## config.mk

```make
export PLATFORM = ihp-sg13g2
export DESIGN_NAME = pipe_stage_buf
export DESIGN_NICKNAME = d
export VERILOG_FILES = /design/src/rtl/pipe_stage_buf.sv
export SDC_FILE = /design/constraint.sdc
export NUM_CORES = 1
export LEC_CHECK = 0
export ABC_AREA = 1
export BUFFER_PORTS_ARGS = -buffer_cell sg13g2_buf_1
export CORE_MARGIN = 25
export CORE_UTILIZATION = 45
export DETAILED_ROUTE_END_ITERATION = 10
export PLACE_DENSITY = 0.7
export SLEW_MARGIN = 5
export SYNTH_ARGS = -nofsm -noshare
export SYNTH_HDL_FRONTEND = slang
export SYNTH_SLANG_ARGS = --single-unit
```

## constraint.sdc

```tcl
create_clock -name clk -period 1.4 [get_ports clk]
set_input_delay 0.42 -clock clk [delete_from_list [all_inputs] [get_ports clk]]
set_output_delay 0.42 -clock clk [all_outputs]
set_load 0.02 [all_outputs]
```

## src/rtl/pipe_stage_buf.sv

```systemverilog
// Inter-stage pipeline register with valid/ready handshake, a one-entry skid buffer, flush and exception redirect.
// Optional perf counters (stall_cnt, kill_cnt) are built only when STAGE_PERF_CNT_EN is defined.
module pipe_stage_buf #(
   parameter int unsigned        DATA_W  = 32,
   parameter int unsigned        LANES   = 6,
   parameter int unsigned        PC_LANE = 1,
   parameter logic [DATA_W-1:0]  EXC_PC  = 32'h0000_4180,
   parameter int unsigned        CNT_W   = 16
) (
   input  logic                      clk,
   input  logic                      reset,
   input  logic                      in_valid,
   output logic                      in_ready,
   input  logic [LANES*DATA_W-1:0]   in_data,
   output logic                      out_valid,
   input  logic                      out_ready,
   output logic [LANES*DATA_W-1:0]   out_data,
   input  logic                      flush,
   input  logic                      req
`ifdef STAGE_PERF_CNT_EN
   ,
   output logic [CNT_W-1:0]          stall_cnt,
   output logic [CNT_W-1:0]          kill_cnt
`endif
);

   localparam int unsigned PW = LANES * DATA_W;

   typedef enum logic [1:0] {
      EMPTY = 2'd0,
      ONE   = 2'd1,
      FULL  = 2'd2
   } state_t;

   state_t          state_q;
   logic [PW-1:0]   main_q;
   logic [PW-1:0]   skid_q;
   logic            out_valid_q;
   logic [PW-1:0]   exc_payload;
   logic            in_fire;
   logic            out_fire;

   // Handler bubble: every lane zero except the PC lane.
   always_comb begin
      exc_payload = '0;
      exc_payload[PC_LANE*DATA_W +: DATA_W] = EXC_PC;
   end

   assign in_ready  = (state_q != FULL) && !flush && !req && reset;
   assign in_fire   = in_valid && in_ready;
   assign out_fire  = out_valid_q && out_ready;
   assign out_valid = out_valid_q;
   assign out_data  = main_q;

   // NOTE: state and data registers use non-blocking assignments so every branch
   // samples the pre-edge values of main_q/skid_q/state_q.
   // NOTE: the payload registers are reset as well, so out_data is a known zero
   // after reset rather than whatever the flops powered up with.
   always_ff @(posedge clk or negedge reset) begin
      if (!reset) begin
         state_q     <= EMPTY;
         out_valid_q <= 1'b0;
         main_q      <= '0;
         skid_q      <= '0;
      end else if (req) begin
         state_q     <= ONE;
         out_valid_q <= 1'b1;
         main_q      <= exc_payload;
         skid_q      <= '0;
      end else if (flush) begin
         state_q     <= EMPTY;
         out_valid_q <= 1'b0;
      end else begin
         unique case (state_q)
            EMPTY: begin
               if (in_fire) begin
                  main_q      <= in_data;
                  state_q     <= ONE;
                  out_valid_q <= 1'b1;
               end
            end
            ONE: begin
               if (in_fire && out_fire) begin
                  main_q <= in_data;
               end else if (in_fire) begin
                  skid_q  <= in_data;
                  state_q <= FULL;
               end else if (out_fire) begin
                  state_q     <= EMPTY;
                  out_valid_q <= 1'b0;
               end
            end
            FULL: begin
               // Skid is never overwritten: in_ready is low while FULL.
               if (out_fire) begin
                  main_q  <= skid_q;
                  state_q <= ONE;
               end
            end
            default: begin
               state_q     <= EMPTY;
               out_valid_q <= 1'b0;
            end
         endcase
      end
   end

`ifdef STAGE_PERF_CNT_EN
   logic [1:0]       occupancy;
   logic [1:0]       killed;
   logic [CNT_W:0]   kill_sum;
   logic [CNT_W-1:0] stall_q;
   logic [CNT_W-1:0] kill_q;

   // An entry taken downstream on the flush/req cycle was delivered, not killed.
   always_comb begin
      unique case (state_q)
         ONE:     occupancy = 2'd1;
         FULL:    occupancy = 2'd2;
         default: occupancy = 2'd0;
      endcase
      killed   = (req || flush) ? (occupancy - {1'b0, out_fire}) : 2'd0;
      kill_sum = (CNT_W+1)'(kill_q) + (CNT_W+1)'(killed);
   end

   always_ff @(posedge clk or negedge reset) begin
      if (!reset) begin
         stall_q <= '0;
         kill_q  <= '0;
      end else begin
         if (out_valid_q && !out_ready && (stall_q != {CNT_W{1'b1}}))
            stall_q <= stall_q + 1'b1;
         kill_q <= kill_sum[CNT_W] ? {CNT_W{1'b1}} : kill_sum[CNT_W-1:0];
      end
   end

   assign stall_cnt = stall_q;
   assign kill_cnt  = kill_q;
`endif

endmodule

```

## ihp-sg13g2_excerpts/config.mk

```make
# Excerpt of ihp-sg13g2/config.mk
# The design's config.mk overrides what is set with ?=.
export DONT_USE_CELLS += \
sg13g2_lgcp_1 \
sg13g2_sighold \
sg13g2_slgcp_1 \
sg13g2_dfrbp_2
export CORE_MARGIN ?= 17.5
export PLACE_DENSITY ?= 0.65
export MIN_ROUTING_LAYER    ?= Metal2
export MAX_ROUTING_LAYER    ?= Metal5
```

## ihp-sg13g2_excerpts/tech.lef

```lef
# Excerpt of ihp-sg13g2/lef/sg13g2_tech.lef
LAYER Metal2
  TYPE ROUTING ;
  DIRECTION VERTICAL ;
  PITCH 0.48 ;
  WIDTH 0.20 ;
END Metal2
LAYER Metal3
  TYPE ROUTING ;
  DIRECTION HORIZONTAL ;
  PITCH 0.42 ;
  WIDTH 0.20 ;
END Metal3
LAYER Metal4
  TYPE ROUTING ;
  DIRECTION VERTICAL ;
  PITCH 0.48 ;
  WIDTH 0.20 ;
END Metal4
LAYER Metal5
  TYPE ROUTING ;
  DIRECTION HORIZONTAL ;
  PITCH 0.42 ;
  WIDTH 0.20 ;
END Metal5
# Excerpt of ihp-sg13g2/lef/sg13g2_stdcell.lef
SITE CoreSite
  CLASS CORE ;
  SIZE 0.48 BY 3.78 ;
END CoreSite
```

## ihp-sg13g2_excerpts/setRC.tcl

```tcl
# Excerpt of ihp-sg13g2/setRC.tcl
# kohm/um and pF/um, for estimates until the routed wires are extracted.
set_layer_rc -layer Metal2 -resistance 2.53519E-03 -capacitance 1.69121E-04
set_layer_rc -layer Metal3 -resistance 1.54329E-03 -capacitance 1.82832E-04
set_layer_rc -layer Metal4 -resistance 6.31424E-04 -capacitance 1.66454E-04
set_layer_rc -layer Metal5 -resistance 6.84051E-04 -capacitance 8.57431E-05
set_wire_rc -signal -resistance 2.07259E-03 -capacitance 1.73072E-04
set_wire_rc -clock -resistance 2.48603E-03 -capacitance 1.44812E-04
```

## ihp-sg13g2_excerpts/cells.lib

```liberty
/* Excerpt of the cell library that the flow read, with its values unchanged. Cells: for some kinds
   of gate, the type with the most total area after synthesis of run 1. Some cells of the worst
   setup path after layout of run 1 are included. Delay tables are given for some arcs of that path.
   Other cells, attributes and tables are omitted. */
/* ihp-sg13g2/lib/sg13g2_stdcell_typ_1p20V_25C.lib */
library (sg13g2_stdcell_typ_1p20V_25C) {
  delay_model : table_lookup;
  capacitive_load_unit (1,pf);
  leakage_power_unit : "1pW";
  time_unit : "1ns";
  voltage_unit : "1V";
  input_threshold_pct_fall : 50;
  input_threshold_pct_rise : 50;
  nom_temperature : 25;
  nom_voltage : 1.2;
  output_threshold_pct_fall : 50;
  output_threshold_pct_rise : 50;
  slew_lower_threshold_pct_fall : 20;
  slew_lower_threshold_pct_rise : 20;
  slew_upper_threshold_pct_fall : 80;
  slew_upper_threshold_pct_rise : 80;
  operating_conditions (sg13g2_stdcell_typ_1p20V_25C) {
    process : 1;
    temperature : 25;
    voltage : 1.2;
  }
  lu_table_template (TIMING_DELAY_7x7ds1) {
    variable_1 : input_net_transition;
    variable_2 : total_output_net_capacitance;
  }
  cell (sg13g2_a21oi_1) {
    area : 9.072;
    cell_leakage_power : 114.477;
    pin (Y) {
      direction : "output";
      function : "!((A1*A2)+B1)";
    }
    pin (A1) {
      direction : "input";
      capacitance : 0.00301392;
      rise_capacitance : 0.00298592;
      fall_capacitance : 0.00304192;
    }
    pin (A2) {
      direction : "input";
      capacitance : 0.00304949;
      rise_capacitance : 0.00309582;
      fall_capacitance : 0.00300316;
    }
    pin (B1) {
      direction : "input";
      capacitance : 0.00287829;
      rise_capacitance : 0.0029488;
      fall_capacitance : 0.00280779;
    }
  }
  cell (sg13g2_buf_16) {
    area : 45.36;
    cell_leakage_power : 1385.39;
    pin (X) {
      direction : "output";
      function : "A";
    }
    pin (A) {
      direction : "input";
      capacitance : 0.0170499;
      rise_capacitance : 0.0173358;
      fall_capacitance : 0.016764;
    }
  }
  cell (sg13g2_dfrbpq_1) {
    area : 48.9888;
    cell_leakage_power : 510.516;
    pin (Q) {
      direction : "output";
      function : "IQ";
    }
    pin (CLK) {
      direction : "input";
      capacitance : 0.00276968;
      rise_capacitance : 0.00296935;
      fall_capacitance : 0.00253673;
    }
    pin (D) {
      direction : "input";
      capacitance : 0.00141962;
      rise_capacitance : 0.00140953;
      fall_capacitance : 0.00142972;
    }
    pin (RESET_B) {
      direction : "input";
      capacitance : 0.00508666;
      rise_capacitance : 0.00509659;
      fall_capacitance : 0.00507838;
    }
    ff (IQ,IQN) {
      clear : "RESET_B'";
      clocked_on : "CLK";
      next_state : "D";
    }
  }
  cell (sg13g2_nand2_2) {
    area : 10.8864;
    cell_leakage_power : 160.595;
    pin (Y) {
      direction : "output";
      function : "!(A*B)";
    }
    pin (A) {
      direction : "input";
      capacitance : 0.00559162;
      rise_capacitance : 0.00568422;
      fall_capacitance : 0.00549903;
    }
    pin (B) {
      direction : "input";
      capacitance : 0.00571313;
      rise_capacitance : 0.00595231;
      fall_capacitance : 0.00547395;
    }
  }
  cell (sg13g2_nor2_2) {
    area : 10.8864;
    pin (Y) {
      direction : "output";
      function : "!(A+B)";
      timing () {
        related_pin : "A";
        timing_sense : negative_unate;
        timing_type : combinational;
        cell_rise (TIMING_DELAY_7x7ds1) {
          index_1 ("0.0186, 0.0966, 0.174, 0.3294, 0.6408, 1.263, 2.5074");
          index_2 ("0.001, 0.0234, 0.039, 0.0648, 0.108, 0.18, 0.3");
          values ( \
            "0.0393946, 0.106203, 0.15156, 0.226241, 0.351065, 0.55913, 0.905332", \
            "0.0627281, 0.136898, 0.183051, 0.258155, 0.383367, 0.591488, 0.938075", \
            "0.0745904, 0.16073, 0.209575, 0.286174, 0.411712, 0.620061, 0.966714", \
            "0.0886413, 0.198483, 0.254663, 0.338018, 0.468399, 0.678387, 1.02547", \
            "0.103554, 0.253653, 0.325128, 0.424193, 0.570256, 0.792368, 1.14477", \
            "0.12346, 0.326083, 0.422011, 0.551189, 0.728166, 0.984079, 1.36435", \
            "0.151259, 0.4223, 0.551574, 0.725507, 0.961217, 1.27751, 1.72753" \
          );
        }
      }
    }
    pin (A) {
      direction : "input";
      capacitance : 0.00580332;
      rise_capacitance : 0.0057576;
      fall_capacitance : 0.00584904;
    }
    pin (B) {
      direction : "input";
      capacitance : 0.00560432;
      rise_capacitance : 0.00575112;
      fall_capacitance : 0.00545751;
    }
  }
  cell (sg13g2_o21ai_1) {
    area : 9.072;
    cell_leakage_power : 126.64;
    pin (Y) {
      direction : "output";
      function : "!((A1+A2)*B1)";
      timing () {
        related_pin : "A2";
        timing_sense : negative_unate;
        timing_type : combinational;
        cell_fall (TIMING_DELAY_7x7ds1) {
          index_1 ("0.0186, 0.0966, 0.174, 0.3294, 0.6408, 1.263, 2.5074");
          index_2 ("0.001, 0.0234, 0.039, 0.0648, 0.108, 0.18, 0.3");
          values ( \
            "0.0393224, 0.133673, 0.19786, 0.304057, 0.481726, 0.777599, 1.27088", \
            "0.0625656, 0.168741, 0.233757, 0.340186, 0.518086, 0.81456, 1.30742", \
            "0.0752713, 0.197652, 0.26575, 0.373535, 0.551716, 0.848064, 1.34173", \
            "0.0903018, 0.244209, 0.320506, 0.435625, 0.617644, 0.914489, 1.40805", \
            "0.105905, 0.314431, 0.408094, 0.540585, 0.739224, 1.04678, 1.54334", \
            "0.119384, 0.412472, 0.536391, 0.703169, 0.938571, 1.28172, 1.80436", \
            "0.127418, 0.532428, 0.707497, 0.935265, 1.23622, 1.65535, 2.25106" \
          );
        }
      }
    }
    pin (A1) {
      direction : "input";
      capacitance : 0.00337155;
      rise_capacitance : 0.00346418;
      fall_capacitance : 0.00327892;
    }
    pin (A2) {
      direction : "input";
      capacitance : 0.0033406;
      rise_capacitance : 0.00352754;
      fall_capacitance : 0.00315366;
    }
    pin (B1) {
      direction : "input";
      capacitance : 0.00320963;
      rise_capacitance : 0.00329962;
      fall_capacitance : 0.00311964;
    }
  }
}
```

# Word-level counts from Yosys, hierarchy flattened
# Cells that the tools add are included.
# word_totals
ff_bits	387
output_inout_bits	194
# op_classes
n_eq_ne	15
mux	25
reduce_logical	16
# ops
cell	count
192-bit two-way mux	9
192-bit case mux with 3 select lines	1
4-bit inequality test, second input constant	5
2-bit two-way mux	7
3-bit inequality test, second input constant	4
5-bit AND reduction	2
4-bit AND reduction	2
1-bit logical AND	6
1-bit two-way mux	6
2-bit case mux with 3 select lines	1
5-bit inequality test, second input constant	1
2-bit inequality test, second input constant	2
2-bit nonzero test	2
4-bit nonzero test	1
1-bit case mux with 3 select lines	1
2-bit by 1-bit == test with 1-bit output, second input constant	1
2-bit == test, second input constant	1
1-bit logical NOT	2
2-bit logical NOT	1
2-bit by 1-bit inequality test with 1-bit output, second input constant	1

# Depth between registers and ports, before layout
# Gate-level depths: netlist of run 1.
# depth
ltp_word	10
ltp_mapped	14

# Worst setup path after synthesis of run 1
# OpenSTA, ideal clock, no wires.
# synth_path
path_kind	input port to flip-flop
from	input req
to	register main_q[0], in the netlist out_data[0]
setup_time_ns	0.118
arrival_time_ns	1.292
path_slack_ns	-0.010
stages	13
path_buffers	5
cell_sequence	buf_16 > nor3_2 > nand4_1 > nand2_1 > nand2_1 > nand2_2 > buf_8 > nand2_2 > buf_4 > buf_16 > buf_16 > nand2_2 > nand2_2
# synth_via
elab_chain_len	7
# synth_lines
item	line_no	rtl
start, declared	19	input logic req
1-bit logical NOT	49	assign in_ready = (state_q != FULL) && !flush && !req && reset;
1-bit logical AND (2 in series)	49	
1-bit logical AND	50	assign in_fire = in_valid && in_ready;
1-bit logical AND	83	if (in_fire && out_fire) begin
3-bit inequality test (no source line)	-	
5-bit AND reduction (no source line)	-	
end signal, assigned	68	main_q <= exc_payload;
end signal, assigned	84	main_q <= in_data;
end signal, assigned	96	main_q <= skid_q;
end, declared	36	logic [PW-1:0] main_q;
# Parallel ways exist; a longest one is shown, timed or not.
# A chain may end at the register's enable or synchronous reset.

# Final worst setup path of run 1
# layout_path
from	input reset
to	register skid_q[172]
# layout_via
elab_chain_len	5
# layout_lines
item	line_no	rtl
start, declared	11	input logic reset,
1-bit logical AND (*)	49	
1-bit logical AND (*)	50	
1-bit logical AND	83	
2-bit inequality test (no source line)	-	
4-bit AND reduction (no source line) (*)	-	
end signal, assigned	86	skid_q <= in_data;
end, declared	37	logic [PW-1:0] skid_q;
# Every way passes the cells marked *; elsewhere a longest branch is shown, timed or not.

# Cells and area after synthesis of run 1, for the excerpt's cell types
# synth_cells_by_type
cell	count	total_area_um2
dfrbpq_1	387	18958.7
nand2_2	503	5475.9
o21ai_1	389	3529.0
buf_16	58	2630.9
a21oi_1	194	1760.0
nor2_2	1	10.9
other types (13)	826	6588.1
total	2358	38953.4

# Cell delays on the worst setup path of the routed design of run 1
# Extracted parasitics: loads include the wires, and delays are computed at the effective capacitance, not at the whole load.
# layout_path_start
path_kind	input port to flip-flop
input_arrival_ns	0.4200
# layout_path_arcs
cell	arc	edge_in_out	wire_delay_in_ns	in_slew_ns	load_cap_pF	arc_delay_ns
buf_2	A->X	rise->rise	0.0007	0.0014	0.0281	0.0887
inv_2	A->Y	rise->fall	0.0011	0.0662	0.0102	0.0420
nor3_2	C->Y	fall->rise	0.0001	0.0288	0.0100	0.0901
nand3_1	B->Y	rise->fall	0.0001	0.0969	0.0048	0.1038
buf_4	A->X	fall->fall	0.0000	0.0698	0.0228	0.1022
nor2_2	A->Y	fall->rise	0.0004	0.0326	0.0116	0.0758
o21ai_1	A2->Y	rise->fall	0.0002	0.0679	0.0100	0.0948
buf_8	A->X	fall->fall	0.0001	0.0797	0.0982	0.1260
buf_16	A->X	fall->fall	0.0015	0.0527	0.0604	0.0895
buf_16	A->X	fall->fall	0.0020	0.0277	0.0256	0.0718
buf_16	A->X	fall->fall	0.0005	0.0210	0.1048	0.0819
buf_16	A->X	fall->fall	0.0010	0.0345	0.0477	0.0789
o21ai_1	A2->Y	fall->rise	0.0004	0.0249	0.0075	0.1068
# layout_path_end
arrival_time_ns	1.5803
required_time_ns	1.5463
path_slack_ns	-0.0340

==> results of run 1 <==
[layer usage]
| layer | up-vias | global-route usage (%) |
|---|---|---|
| Metal1 | 9497 | - |
| Metal4 | 2 | 0.288 |
| Metal5 | - | 0 |
| Metal2 | 8479 | 24.9 |
| Metal3 | 415 | 14.2 |
[how the worst min path moves through the flow]
stage / from / end / slack [ns] / cells after the start
3_3_place_gp: out_data[76]$_DFFE_PN0P_ / out_data[76]$_DFFE_PN0P_ / 0.27 / 2
5_1_grt: in_data[20] / skid_q[20]$_DFFE_PN0P_ / 0.25 / 3
3_5_place_dp: out_data[71]$_DFFE_PN0P_ / out_data[71]$_DFFE_PN0P_ / 0.28 / 2
6_report: out_data[72]$_DFFE_PN0P_ / out_data[72]$_DFFE_PN0P_ / 0.28 / 2
2_1_floorplan: skid_q[10]$_DFFE_PN0P_ / skid_q[10]$_DFFE_PN0P_ / 0.27 / 2
4_1_cts: in_data[20] / skid_q[20]$_DFFE_PN0P_ / 0.26 / 3
[sequential cells by signal, indices dropped and copies added (netlist names)]
signal     count
out_data     192
skid_q       192
out_valid      1
state_q        2
[timing repair]
action | 4_1_cts | 5_1_grt
setup buffers | 10 | 37
resized for setup | 34 | 198
endpoints found under the setup margin | 110 | 329
pin swaps | 15 | 24
hold endpoints to repair | 0 | 0
[through the flow]
| step | area (um^2) | setup TNS [ns] | hold WS [ns] |
|---|---|---|---|
| 3_5_place_dp | 44000 | -133.39 | 0.276 |
| 5_1_grt | 49800 | -20.97 | 0.255 |
| 2_1_floorplan | 39000 | -1.18 | 0.267 |
| 3_3_place_gp | 44000 | -98.16 | 0.273 |
| 6_report | 49800 | -0.0865 | 0.280 |
| 4_1_cts | 47300 | -0.0166 | 0.256 |
[worst reg2reg max path, stage delays in order, from the launching register on]
cell      delay (ns)
dfrbpq_2        0.21
inv_4           0.04
nand2_2         0.05
buf_1           0.08
nand3_1         0.08
buf_4           0.10
nor2_2          0.08
o21ai_1         0.09
buf_8           0.13
buf_16          0.09
buf_16          0.07
buf_16          0.08
buf_16          0.08
o21ai_1         0.11
[kinds of logic after synthesis]
family | Yosys count
AND/OR/NAND/NOR | 987
buffers and inverters | 400
AO/OA/AOI/OAI | 584
flip-flops | 387
[placed cells by master (no fill, tap or decap)]
master / netlist / final
a21o_1: 1 / 1
a21oi_1: 194 / 194
buf_1: 39 / 594
buf_16: 58 / 143
buf_2: 56 / 85
buf_4: 27 / 31
buf_8: 17 / 125
dfrbpq_1: 387 / 385
dfrbpq_2: 0 / 2
inv_1: 199 / 198
inv_2: 4 / 2
inv_4: 0 / 3
nand2_1: 280 / 254
nand2_2: 503 / 529
nand3_1: 195 / 195
nand4_1: 1 / 1
nor2_1: 2 / 2
nor2_2: 1 / 1
nor3_1: 4 / 3
nor3_2: 1 / 2
o21ai_1: 389 / 389
[final cells by class]
cell class / instances / area [um^2] / area share [%]
sequential: 387 / 19000 / 38.1
timing repair buffer: 912 / 12000 / 24.0
inverter: 203 / 1120 / 2.26
multi-input combinational: 1571 / 14800 / 29.6
clock buffer: 66 / 2990 / 6.01
[power by group]
group	internal (mW)	switching (mW)	total, mW
Sequential	16.9	0.673	17.6
Clock	6.84	3.42	10.3
Combinational	2.88	3.20	6.07
==> impl_metrics.json, run 1 <==
{
  "area_growth_pct": 27.9,
  "cp_data_required_time_ns": 1.55,
  "clock_latency_ns": 0.29,
  "critPathMaxStageDelay_ns": 0.13,
  "yosys_warnings": 1,
  "ys.flop_type": "dfrbpq_1",
  "finalPower_mw": 33.9,
  "synthMuxAreaShare_pct": 0,
  "core_area_um2": 85500,
  "synth_top_area_cell": "dfrbpq_1",
  "grt_pass1_vias": 18500,
  "startpoint_type": "primary input",
  "diodes": 0,
  "outcome": "finished with violations",
  "path_clk_slew_ns": 0.02,
  "ys_types": 19,
  "fin_nets": 3331,
  "io_pins": 392,
  "ys_seq_elements": 387,
  "finalMaxSlewViolations": 0,
  "r2r-end": "skid_q[172]$_DFFE_PN0P_",
  "taps": 0,
  "clock_sinks": 387,
  "grt_usage_pct": 9.56,
  "fill_cells": 4373,
  "htreeDepth": 3,
  "dp_hpwl_um": 72200,
  "root_buffer": "buf_16",
  "drt-metal2-wl_um": 50400,
  "path_depth": 13,
  "violations": "negative setup slack",
  "path_buf_inv": 8,
  "syn_area_per_cell_um2": 16.5,
  "power_leakage_nw": 2690,
  "yosys-top-cells-count": "nand2_2, o21ai_1, dfrbpq_1",
  "slew_headroom_pct": 89.9,
  "synth_comb_area_leader": "simple AND/OR/NAND/NOR gates",
  "wl_um": 90200,
  "pre_cts_ws_ns": -0.631,
  "max_freq_mhz": 697,
  "slowest_stage": "buf_8",
  "hold_buffers": 0,
  "ir_drop_v": 0.0242,
  "startpoint": "reset",
  "grt_max_degree": 9,
  "initial_core_util_pct": 45.6,
  "setup_viol": 12,
  "hold_viol": 0,
  "clockBufferDepth": 3,
  "final.period_utilization_pct": 102,
  "dr_wl_metal4_um": 3210,
  "cp_common_cell": "buf_16",
  "synthXorXnorAreaFrac_pct": 0,
  "drtPass1Iterations": 5,
  "fin_crit_ns": 1.43,
  "syn_area_um2": 39000,
  "finalClockSkew_ns": 0.00459,
  "hold_class": "register to register",
  "final_cells": 3139,
  "yosys-top-cells-area": "dfrbpq_1, nand2_2, o21ai_1",
  "wl_per_cell_um": 28.7,
  "worst_pin_slew_ns": 0.252,
  "netlist_instances": 2358,
  "top_layer": "Metal5",
  "criticalPathCategory": "primary input to register",
  "portBuffers": 391,
  "gp_congestion": 0.581,
  "dr_wl_metal3_um": 36600,
  "syn_nets": 2556,
  "rr_startpoint": "state_q[0]$_DFFE_PN0P_",
  "drive_gt1_share_pct": 29.4,
  "dieWidth_um": 344,
  "die_h_um": 344,
  "drcViolationCount": 0,
  "crit_family": "buffers and inverters",
  "vias": 18400,
  "synth_top_area_share_pct": 48.7,
  "critPathCaptureType": "register",
  "synth.yosys.seq_area_share_pct": 48.7,
  "postRouteAntennaNets": 0,
  "die_area_um2": 118000,
  "final_util_pct": 58.3,
  "fanout_violations": 0,
  "cts_buffers": 58,
  "yosysMostFrequentCell": "nand2_2",
  "arrival_ns": 1.58,
  "initialDrtViolationCount": 1132,
  "grt_overflow": 0,
  "cts_tree": "done",
  "setup_slack_ns": -0.0340,
  "dpl.cell_count": 3031,
  "power_density_nw_per_um2": 680,
  "grt_pass1_wl_um": 133000,
  "yosys.area_share.simple_pct": 24.0,
  "worstPathCellList": "buf_2 -> inv_2 -> nor3_2 -> nand3_1 -> buf_4 -> nor2_2 -> o21ai_1 -> buf_8 -> buf_16 -> buf_16 -> buf_16 -> buf_16 -> o21ai_1",
  "antenna_found_initial": 0,
  "crit_path_end": "skid_q[172]$_DFFE_PN0P_",
  "r2r_slack_ns": -0.03,
  "max_cap_viol_count": 0,
  "rr_worst_depth": 13,
  "rsz0062_at_grt": "true",
  "rows": 77,
  "vias_per_cell": 5.86,
  "cp_max_fo": 8,
  "synth_compound_area_share_pct": 13.6
}
Note: power is estimated with default switching activity, not from simulation.
==> run 2, diff against run 1 <==
- BUFFER_PORTS_ARGS: -buffer_cell sg13g2_buf_1 -> -buffer_cell sg13g2_buf_4
- CORE_UTILIZATION: 45 -> 40
- PLACE_DENSITY: 0.7 -> unset
==> impl_metrics.json, run 2 (same netlist as run 1, synthesis figures left out) <==
{
  "core_area_um2": 96600,
  "initialDrtViolationCount": 850,
  "mostFrequentLayoutCell": "nand2_2",
  "outcome": "complete, no violations",
  "use_metal4_pct": 0.0319,
  "area_growth_pct": 29.2,
  "cp_max_fo": 3,
  "top_usage_layer": "Metal2",
  "grt_pass1_wl_um": 134000,
  "power_leakage_nw": 3340,
  "antenna_found_initial": 0,
  "vias_per_cell": 5.67,
  "final.period_utilization_pct": 97.6,
  "rr_startpoint": "state_q[1]$_DFFE_PN0P_",
  "hold_buffers": 0,
  "fin_nets": 3313,
  "portBuffers": 391,
  "finalClockSkew_ns": 0.00662,
  "die_area_um2": 131000,
  "clockBufferDepth": 3,
  "grt_max_degree": 9,
  "tns_ns": 0,
  "hold_class": "register to register",
  "power_density_nw_per_um2": 676,
  "finalMaxSlewViolations": 0,
  "arrival_ns": 0.95,
  "setup_viol": 0,
  "path_clk_slew_ns": 0.02,
  "htreeDepth": 3,
  "max_freq_mhz": 732,
  "slew_headroom_pct": 88.3,
  "grtUsagemetal3_pct": 15.4,
  "setup_slack_ns": 0.0331,
  "dpl.cell_count": 3041,
  "fill_cells": 5377,
  "rr_worst_depth": 10,
  "root_buffer": "buf_16",
  "r2r-end": "out_data[91]$_DFFE_PN0P_",
  "grt_use_metal2_pct": 19.6,
  "r2r_slack_ns": 0.09,
  "criticalPathCategory": "primary input to primary output",
  "crit_path_end": "in_ready",
  "max_cap_viol_count": 0,
  "worst_pin_slew_ns": 0.294,
  "drive_gt1_share_pct": 39.4,
  "die_h_um": 362,
  "wl_per_cell_um": 28.7,
  "cts_tree": "done",
  "startpoint_type": "primary input",
  "cp_data_required_time_ns": 0.98,
  "taps": 0,
  "hold_viol": 0,
  "gp_congestion": 0.578,
  "wl_um": 89600,
  "min_path_cells": 2,
  "postRouteAntennaNets": 0,
  "ir_drop_v": 0.0656,
  "diodes": 0,
  "vias": 17700,
  "mostFrequentLayoutCells": "nand2_2, buf_4, o21ai_1",
  "pre_cts_ws_ns": -0.526,
  "grt_pass1_vias": 18600,
  "final_util_pct": 52.1,
  "io_pins": 392,
  "rows": 82,
  "initial_core_util_pct": 40.3,
  "clock_latency_ns": 0.29,
  "cts_buffers": 58,
  "critPathCaptureType": "primary output",
  "fanout_violations": 0,
  "clock_sinks": 387,
  "startpoint": "req",
  "grt_overflow": 0,
  "grt_usage_pct": 8.67,
  "final_cells": 3121,
  "drtPass1Iterations": 5,
  "dp_hpwl_um": 73200,
  "fin_crit_ns": 1.37,
  "rsz0062_at_grt": "true",
  "drcViolationCount": 0,
  "dieWidth_um": 362
}
run 2: cell count changes in the layout (fill, tap and decap cells not counted), sizes merged:
cell	delta
buf	-18
run 2: per-stage QoR:
step	power [mW]	cell area (um^2)	hold slack [ns]
floorplan	20.9	39000	0.267
global placement	23.6	46600	0.276
detailed placement	23.8	46600	0.280
CTS	34.1	49800	0.241
global route	35.1	50300	0.245
finish	34.0	50300	0.283
run 2: per-layer routing:
metal	routed length (um)	up-vias
Metal4	1370	2
Metal1	-	9464
Metal2	44500	7991
Metal5	13	-
Metal3	43700	236
run 2: cell type report:
type	instances	area (um^2)	area share (%)
inverters	203	1120	2.23
multi-input cells	1571	14700	29.2
repair buffers	894	12600	24.9
flip-flops and latches	387	19000	37.7
clock buffers	66	2990	5.95
run 2: worst min path at each step:
stage	end	slack [ns]	startpoint
2_1_floorplan	skid_q[10]$_DFFE_PN0P_	0.27	skid_q[10]$_DFFE_PN0P_
3_3_place_gp	skid_q[100]$_DFFE_PN0P_	0.28	skid_q[100]$_DFFE_PN0P_
3_5_place_dp	skid_q[94]$_DFFE_PN0P_	0.28	skid_q[94]$_DFFE_PN0P_
4_1_cts	skid_q[158]$_DFFE_PN0P_	0.24	in_data[158]
5_1_grt	skid_q[174]$_DFFE_PN0P_	0.25	in_data[174]
6_report	skid_q[101]$_DFFE_PN0P_	0.28	skid_q[101]$_DFFE_PN0P_
run 2: worst max-delay path, stage by stage:
cell     delay [ns]
buf_4          0.06
buf_1          0.08
inv_2          0.03
nand2_1        0.07
nor3_2         0.10
buf_2          0.11
buf_8          0.08
run 2: what timing repair did:
| action | CTS | global route |
|---|---|---|
| resized for setup | 17 | 61 |
| pin swaps | 4 | 24 |
| endpoints found under the setup margin | 291 | 266 |
| setup buffers | 6 | 8 |
run 2: power breakdown:
part | switching [mW] | internal [mW]
sequential | 0.718 | 16.9
clock | 3.42 | 6.84
combinational | 3.06 | 3.08
==> run 3, diff against run 2 <==
- CTS_BUF_LIST: unset -> sg13g2_buf_16
- REMOVE_ABC_BUFFERS: unset -> 1
==> impl_metrics.json, run 3 (same netlist as run 1, synthesis figures left out) <==
{
  "outcome": "finished with violations",
  "violations": "negative setup slack",
  "dp_hpwl_um": 73900,
  "slowest_stage": "nand4_1",
  "grt_pass1_vias": 19200,
  "finalMaxSlewViolations": 0,
  "wl_per_cell_um": 28.9,
  "criticalPathCategory": "primary input to register",
  "finalClockSkew_ns": 0.00518,
  "max_cap_viol_count": 0,
  "taps": 0,
  "cp_data_required_time_ns": 1.57,
  "rr_worst_depth": 13,
  "final_area_um2": 51100,
  "antenna_found_initial": 0,
  "fin_nets": 3327,
  "rsz0062_at_grt": "true",
  "worst_pin_slew_ns": 0.256,
  "drcViolationCount": 0,
  "fanout_violations": 0,
  "slew_headroom_pct": 89.8,
  "hold_viol": 0,
  "htreeDepth": 3,
  "cts_buffers": 58,
  "initialDrtViolationCount": 835,
  "gp_congestion": 0.589,
  "initial_core_util_pct": 40.3,
  "grt_overflow": 0,
  "power_leakage_nw": 3340,
  "path_clk_slew_ns": 0.03,
  "die_h_um": 362,
  "grt_pass1_wl_um": 135000,
  "grt_max_degree": 9,
  "grtUsagemetal3_pct": 17.8,
  "hold_class": "register to register",
  "placed_cell_area_um2": 46600,
  "ir_drop_v": 0.0155,
  "grt_use_metal2_pct": 17.1,
  "dieWidth_um": 362,
  "cp_common_cell": "nand2_2",
  "drtPass1Iterations": 5,
  "root_buffer": "buf_16",
  "critPathCaptureType": "register",
  "critPathMaxStageDelay_ns": 0.16,
  "mostFrequentLayoutCells": "nand2_2, buf_4, o21ai_1",
  "drive_gt1_share_pct": 40.0,
  "vias": 17800,
  "fin_crit_ns": 1.43,
  "postRouteAntennaNets": 0,
  "grt_usage_pct": 8.79,
  "fill_cells": 5196,
  "core_area_um2": 96600,
  "cp_max_fo": 7,
  "max_freq_mhz": 699,
  "clock_sinks": 387,
  "arrival_ns": 1.60,
  "cts_tree": "done",
  "vias_per_cell": 5.66,
  "use_metal4_pct": 0.0638,
  "area_growth_pct": 31.1,
  "worstPathCellList": "buf_4 -> inv_2 -> nor3_2 -> nand4_1 -> nand2_1 -> nand2_2 -> nand2_2 -> buf_8 -> nand2_2 -> buf_16 -> buf_16 -> buf_16 -> nand2_2 -> nand2_2",
  "clock_latency_ns": 0.29,
  "min_path_cells": 2,
  "io_pins": 392,
  "portBuffers": 391,
  "final.period_utilization_pct": 102,
  "wl_um": 90700,
  "finalPower_mw": 34.5,
  "top_usage_layer": "Metal3",
  "die_area_um2": 131000,
  "diodes": 0,
  "setup_slack_ns": -0.0310,
  "setup_viol": 130,
  "rows": 82,
  "startpoint_type": "primary input",
  "power_density_nw_per_um2": 676,
  "mostFrequentLayoutCell": "nand2_2",
  "clockBufferDepth": 3
}
-- run 3: cell types whose count changed in the layout (fill, tap and decap cells not counted), moves of 2 or more --
cell,previous run,this run
buf_16,88,110
buf_8,124,109
nand2_1,277,268
nand2_2,506,515
buf_2,78,84
buf_4,422,425
a21oi_1,192,194
a21oi_2,2,0
buf_1,248,246
-- run 3: worst paths after layout --
| kind | from | to | slack [ns] |
|---|---|---|---|
| setup / recovery | reset | out_data[49]$_DFFE_PN0P_ | -0.03 |
| max in group asynchronous | reset | out_data[50]$_DFFE_PN0P_ | 0.06 |
| hold reg to reg | skid_q[81]$_DFFE_PN0P_ | skid_q[81]$_DFFE_PN0P_ | 0.28 |
| setup reg to reg | state_q[0]$_DFFE_PN0P_ | out_data[49]$_DFFE_PN0P_ | 0.01 |
| hold / removal | skid_q[81]$_DFFE_PN0P_ | skid_q[81]$_DFFE_PN0P_ | 0.28 |
| min in group asynchronous | reset | out_data[66]$_DFFE_PN0P_ | 0.46 |
-- run 3: critical path: cells and delay by family --
kind,cells,cell delay (ns)
buffers and inverters,6,0.53
AND/OR/NAND/NOR,8,0.64
-- run 3: what timing repair did --
action,CTS,global route
setup buffers,2,17
setup endpoints to repair,137,359
endpoints found under the hold margin,0,0
resized for setup,22,141
hold buffers,0,0
pin swaps,1,18
-- run 3: power breakdown --
part           total [mW]  switching (mW)  internal (mW)
Combinational        6.57            3.16           3.40
Sequential           17.6           0.744           16.9
Clock                10.3            3.47           6.84
Total                34.5            7.38           27.1
-- run 3: per-stage QoR --
step / TNS (ns) / hold slack (ns) / util, % / instances / worst slack, ns
after floorplan: -3362.63 / 0.267 / - / 2161 / -11.63
after global placement: -132.44 / 0.277 / 48.2 / 3046 / -0.350
after detailed placement: -156.98 / 0.280 / 48.2 / 3050 / -0.533
after CTS: -0.000582 / 0.247 / 51.5 / 3118 / -0.000582
after global routing: -9.72 / 0.252 / 52.9 / 3135 / -0.0790
final: -1.27 / 0.284 / 52.9 / 3135 / -0.0310
-- run 3: final cells by class --
type                    count  area [um^2]  area share (%)
clock buffers              66         2990            5.86
multi-input cells        1571        14700            28.8
inverters                 203         1120            2.20
repair buffers            908        13300            26.0
flip-flops and latches    387        19000            37.1
-- run 3: metal layers --
layer / routed length [um] / vias to the layer above
Metal3: 50300 / 189
Metal1: - / 9503
Metal4: 1090 / 4
Metal5: 18 / -
Metal2: 39200 / 8058
